$ cat config.mk
export PLATFORM = asap7
export DESIGN_NAME = imu_time_release_buffer
export DESIGN_NICKNAME = d
export VERILOG_FILES = /design/src/rtl/imu_sync_pkg.sv /design/src/rtl/imu_sync_fifo.sv /design/src/rtl/imu_time_release_buffer.sv
export SDC_FILE = /design/constraint.sdc
export NUM_CORES = 2
export LEC_CHECK = 0
export ABC_CLOCK_PERIOD_IN_PS = 470
export BUFFER_PORTS_ARGS = -buffer_cell BUFx2_ASAP7_75t_R
export CAP_MARGIN = 20
export CORE_UTILIZATION = 56
export CORNER = BC
export CTS_CLUSTER_SIZE = 25
export DETAILED_ROUTE_END_ITERATION = 7
export PLACE_DENSITY_LB_ADDON = 0.25
export SYNTH_ARGS = -nofsm -noshare
export SYNTH_HDL_FRONTEND = slang
export SYNTH_SLANG_ARGS = --single-unit
$ cat constraint.sdc
# times in ps, capacitances in fF
create_clock -name clk -period 470 [get_ports clk]
set_input_delay 94 -clock clk [delete_from_list [all_inputs] [get_ports clk]]
set_output_delay 94 -clock clk [all_outputs]
set_load 5 [all_outputs]
$ cat src/rtl/imu_sync_pkg.sv
// rtl/imu_sync_pkg.sv - shared packet type, widths and wrap-safe due test for the IMU sync path
package imu_sync_pkg;

    localparam int TS_W  = 64;
    localparam int PKT_W = 128;

    typedef struct packed {
        logic [63:0] payload;
        logic [63:0] timestamp;
    } imu_pkt_t;

    // Due when (ref_t - ts) mod 2^64 is non-negative as a signed value
    function automatic logic ts_due(input logic [TS_W-1:0] ref_t, input logic [TS_W-1:0] ts);
        logic [TS_W-1:0] diff;
        diff = ref_t - ts;
        return ~diff[TS_W-1];
    endfunction

endpackage

$ cat src/rtl/imu_sync_fifo.sv
// rtl/imu_sync_fifo.sv - show-ahead synchronous FIFO with registered full flag and entry count
module imu_sync_fifo #(
    parameter int DEPTH = 16,
    parameter int WIDTH = 128
) (
    input  logic                         clk,
    input  logic                         rst_n,
    input  logic                         push,
    input  logic [WIDTH-1:0]             wdata,
    input  logic                         pop,
    output logic [WIDTH-1:0]             head,
    output logic                         full,
    output logic                         empty,
    output logic [$clog2(DEPTH+1)-1:0]   count
);

    localparam int AW = $clog2(DEPTH);
    localparam int CW = $clog2(DEPTH+1);

    logic [WIDTH-1:0] mem [DEPTH];
    logic [AW-1:0]    wr_ptr;
    logic [AW-1:0]    rd_ptr;
    logic [CW-1:0]    count_next;
    logic             do_push;
    logic             do_pop;

    assign do_push = push && !full;
    assign do_pop  = pop && !empty;
    assign empty   = (count == '0);
    assign head    = mem[rd_ptr];

    // Next occupancy; simultaneous push and pop leaves it unchanged
    always_comb begin
        count_next = count;
        case ({do_push, do_pop})
            2'b10:   count_next = count + CW'(1);
            2'b01:   count_next = count - CW'(1);
            default: count_next = count;
        endcase
    end

    // Storage array; contents are don't-care after reset since pointers are cleared
    always_ff @(posedge clk) begin
        if (do_push) begin
            mem[wr_ptr] <= wdata;
        end
    end

    // Pointers, count and registered full flag
    always_ff @(posedge clk or negedge rst_n) begin
        if (!rst_n) begin
            wr_ptr <= '0;
            rd_ptr <= '0;
            count  <= '0;
            full   <= 1'b0;
        end else begin
            if (do_push) wr_ptr <= wr_ptr + AW'(1);
            if (do_pop)  rd_ptr <= rd_ptr + AW'(1);
            count <= count_next;
            full  <= (count_next == CW'(DEPTH));
        end
    end

endmodule

$ cat src/rtl/imu_time_release_buffer.sv
// rtl/imu_time_release_buffer.sv - releases IMU packets in order once ref_time reaches their timestamp (optional TIME_RELEASE_LATE_DROP_EN)
module imu_time_release_buffer
    import imu_sync_pkg::*;
#(
    parameter int          DEPTH    = 16,
    parameter logic [63:0] MAX_LATE = 64'd1_000_000
) (
    input  logic                        clk,
    input  logic                        rst_n,
    input  logic [127:0]                data_in,
    input  logic                        valid_in,
    output logic                        ready_in,
    input  logic [63:0]                 ref_time,
    output logic [127:0]                data_out,
    output logic                        valid_out,
    input  logic                        ready_out,
`ifdef TIME_RELEASE_LATE_DROP_EN
    output logic [15:0]                 late_drops,
`endif
    output logic [$clog2(DEPTH+1)-1:0]  fifo_count
);

    logic [PKT_W-1:0] head_data;
    imu_pkt_t         head_pkt;
    logic             full;
    logic             empty;
    logic             head_due;
    logic             reg_free;
    logic             release_head;
    logic             drop_head;
    logic             pop;
    logic             push;

    assign ready_in = !full;
    assign push     = valid_in && !full;
    assign head_pkt = imu_pkt_t'(head_data);
    assign head_due = !empty && ts_due(ref_time, head_pkt.timestamp);
    assign reg_free = !valid_out || ready_out;

`ifdef TIME_RELEASE_LATE_DROP_EN
    logic [TS_W-1:0] lateness;
    logic            head_late;

    // A due head has a non-negative diff, so an unsigned compare matches the signed one
    assign lateness     = ref_time - head_pkt.timestamp;
    assign head_late    = lateness > MAX_LATE;
    assign drop_head    = head_due && head_late;
    assign release_head = head_due && !head_late && reg_free;

    // Saturating count of discarded late packets
    always_ff @(posedge clk or negedge rst_n) begin
        if (!rst_n) begin
            late_drops <= 16'h0000;
        end else if (drop_head && late_drops != 16'hFFFF) begin
            late_drops <= late_drops + 16'h0001;
        end
    end
`else
    logic unused_max_late;

    assign unused_max_late = ^MAX_LATE;
    assign drop_head       = 1'b0;
    assign release_head    = head_due && reg_free;
`endif

    assign pop = release_head || drop_head;

    imu_sync_fifo #(
        .DEPTH (DEPTH),
        .WIDTH (PKT_W)
    ) u_fifo (
        .clk   (clk),
        .rst_n (rst_n),
        .push  (push),
        .wdata (data_in),
        .pop   (pop),
        .head  (head_data),
        .full  (full),
        .empty (empty),
        .count (fifo_count)
    );

    // Output register: load on release, clear on consume, hold while stalled
    always_ff @(posedge clk or negedge rst_n) begin
        if (!rst_n) begin
            valid_out <= 1'b0;
            data_out  <= '0;
        end else if (release_head) begin
            valid_out <= 1'b1;
            data_out  <= head_data;
        end else if (ready_out) begin
            valid_out <= 1'b0;
        end
    end

endmodule

==> run metrics <==
io pins=roughly 330; CTS tree=built; count leader, synth=AO21x1; crit path capture type=register; RSZ-0062 raised after global routing=yes; clock network power share=0.131; Final HPWL DP=21.9 mm; top cells by area, synth=DFFHQNx1 40%, AO21x1 14%, NOR2x1 12%; HP Class=in2async; # H-tree levels=3; switching share of power=0.345; sw power=between 0.015 and 0.02 W; Yosys reg bits=between 2000 and 2500; Static Leak=between 900 and 1000 nW; CP cell instances=BUFx3 -> BUFx6f -> BUFx6f -> BUFx3 -> BUFx6f -> BUFx4f -> BUFx6f -> OA211x2 -> OR3x1 -> AND3x1 -> OR3x1 -> OA21x2; post-DR vias/cell=roughly 8.2; Syn-to-layout area delta=7.59%; PD cells=approximately 30000 nW/µm²; Arr. time, crit path=636 ps; Mapped Cells=~12000; Tmin final=approximately 560 ps; Final ANT Viol Nets=0; Die W=between 50 and 60 µm; sequential share of power=0.356; Final Core Density=0.605; Post-Syn Area=between 1000 and 1500 µm²; Port Buffers=330; Max Cap Viol=0; Tcrit/Tclk final=1.18; wire length per cell=~2.8 µm; CTS sink cnt=roughly 2200; Final Hold Fails=0; Slew Limit Fails=between 50 and 60; P_int=a little over 0.03 W; worst-path maximum fanout=93; post-synthesis sequential area ratio=0.439; largest net degree at the start of global routing=140; worst slew pin tran=between 300 and 400 ps; Inserted Diodes=0; Die H=53.5 µm; critical path type=reg2reg; f_max=about 1800 MHz; core area=roughly 2600 µm²; root buf cell=BUFx16f; Slew Limit Headroom=-0.198; GRT Util Overall=0.142; Bufs on Longest Clock Path=3; clk_skew=~13 ps; average size of a mapped cell=around 0.13 µm²; Comb power frac=0.513; Yosys cell types=50; synth warn=1; failing checks=slew limit, setup timing; status=complete, but fails checks; Synth top area share=0.403; FFs w/ async S/R, synth=0.0653; final hold slack=30.5 ps; vias in the first global route=around 90000; Clk pin slew, worst setup/hold paths=~14 ps; max incr delay on CP=~69 ps; first-pass GRT wire length=between 50 and 60 mm; area leader, netlist=DFFHQNx1; CP max stage cell=OA211x2; Row Count=between 150 and 200; Most used DFF post-synth=DFFHQNx1; Final setup viols=around 140; GRT overflow=0; initial drt markers=2680; crit start category=register; initial core utilization=0.562; drc violations=0; Commonest cells post-synth=2369 x AO21x1, 2079 x NOR2x1, 2048 x DFFHQNx1, 966 x BUFx2, 888 x INVx1; first-pass detailed-route iteration total=6; WP data required=about 550 ps; Final Worst Setup Slack=-86.6 ps; vias after detailed routing=103000; gpl congestion=0.573; Final #Nets=~12000; CTS buffer count=109; DRT Wirelength=approximately 35 mm; Die ar.=about 2900 µm²; Most common cell on crit path=BUFx6f; share of cells above drive strength 1=0.221; Max IR drop VDD=roughly 9.6 mV; Clock Latency Late Sink=90 ps
==> cell type report <==
class,instances,area (µm²)
repair inverters,2,0.233
well taps,572,16.7
flip-flops and latches,2191,651
clock inverters,36,3.76
inverters,890,39.2
clock buffers,168,57.6
multi-input cells,7612,717
repair buffers,993,104
fillers,12800,1040
tie cells,143,6.25
==> power groups by stage <==
stage | logic, W | clock network [W] | registers [W]
floorplan | 0.0194 | 0 | 0.0169
global placement | 0.0228 | 0 | 0.0171
detailed placement | 0.0230 | 0 | 0.0172
CTS | 0.0240 | 0.00626 | 0.0170
global route | 0.0253 | 0.00646 | 0.0171
finish | 0.0244 | 0.00626 | 0.0169
==> worst paths after layout <==
check	from	end	slack, ps	depth (start not counted)
worst max-delay path	u_fifo.rd_ptr[0]$_DFFE_PN0P_	data_out[82]$_DFFE_PN0P_	-87	12
worst min-delay path	rst_n	data_out[45]$_DFFE_PN0P_	30	1
worst max register to register	u_fifo.rd_ptr[0]$_DFFE_PN0P_	data_out[82]$_DFFE_PN0P_	-87	12
worst min register to register	data_out[63]$_DFFE_PN0P_	data_out[63]$_DFFE_PN0P_	40	1
max in group asynchronous	rst_n	data_out[86]$_DFFE_PN0P_	321	2
min in group clk	data_in[0]	u_fifo.mem[15][0]$_DFFE_PP_	33	2
==> placed cells by master (no fill, tap or decap), drive strengths merged, types with 8 or more instances in the layout <==
cell type / instances
NOR3: 17
AOI22: 39
AO21: 2369
OA33: 9
XNOR2: 33
OR2: 120
AO22: 28
OA211: 782
AO33: 36
OA21: 160
NOR2: 2079
DFFASRHQN: 143
OR4: 30
OR3: 392
NAND2: 865
OAI21: 119
NAND3: 13
TIEHI: 143
AO221: 11
AND4: 21
AOI21: 29
INV: 926
MAJ: 22
AND5: 8
AND2: 235
AND3: 140
DFFHQN: 2048
AOI211: 18
BUF: 1161
==> per-layer routing <==
| layer | global-route usage | vias to the layer above | routed length (µm) |
|---|---|---|---|
| M4 | 0.0333 | 539 | 4230 |
| M5 | 0.0245 | 12 | 967 |
| M3 | 0.292 | 6475 | 16900 |
| M2 | 0.342 | 56700 | 12900 |
| M6 | 0 | 0 | 12 |
| M7 | 0 | - | 0 |
| M1 | - | 39000 | - |
==> state kept, by name, indices dropped and copies added (netlist names) <==
signal / cells
u_fifo.full: 1
u_fifo.count: 5
u_fifo.rd_ptr: 4
valid_out: 1
data_out: 128
u_fifo.mem: 2048
u_fifo.wr_ptr: 4
==> worst max-delay path, delay by kind of cell (launching register included) <==
kind                   cells  cell delay (ps)
buffers and inverters      7              191
AOI/OAI and AO/OA          2               81
and+or+nand+nor            3               56
DFF                        1               51
==> stage by stage <==
stage | setup WS (ps) | power (W) | instance area, µm² | TNS, ps | instances
after floorplan | -12.7 | 0.0363 | 1490 | -12.7 | 11900
after global placement | -59.6 | 0.0399 | 1520 | -5104 | 12300
after detailed placement | -64.2 | 0.0402 | 1520 | -5626 | 12300
after CTS | -49.6 | 0.0472 | 1590 | -5405 | 12600
after global routing | -66.5 | 0.0489 | 1600 | -7779 | 12600
final | -86.6 | 0.0476 | 1600 | -7469 | 12600
==> cells by family after synthesis <==
kind of cell               share of synthesized area
and+or+nand+nor                                0.234
AOI/OAI and AO/OA                              0.241
DFF                                            0.439
buffers and inverters                         0.0796
xor gates and xnor gates                     0.00423
adders and majority gates                    0.00208
other                                      0.0000295
==> what timing repair did <==
action,CTS,global route
gates resized for setup,128,33
cloned,17,7
pin swaps,25,19
endpoints found under the setup margin,138,138
hold buffers,0,0
setup buffers,18,17
Power figures use the tool's default switching activity.
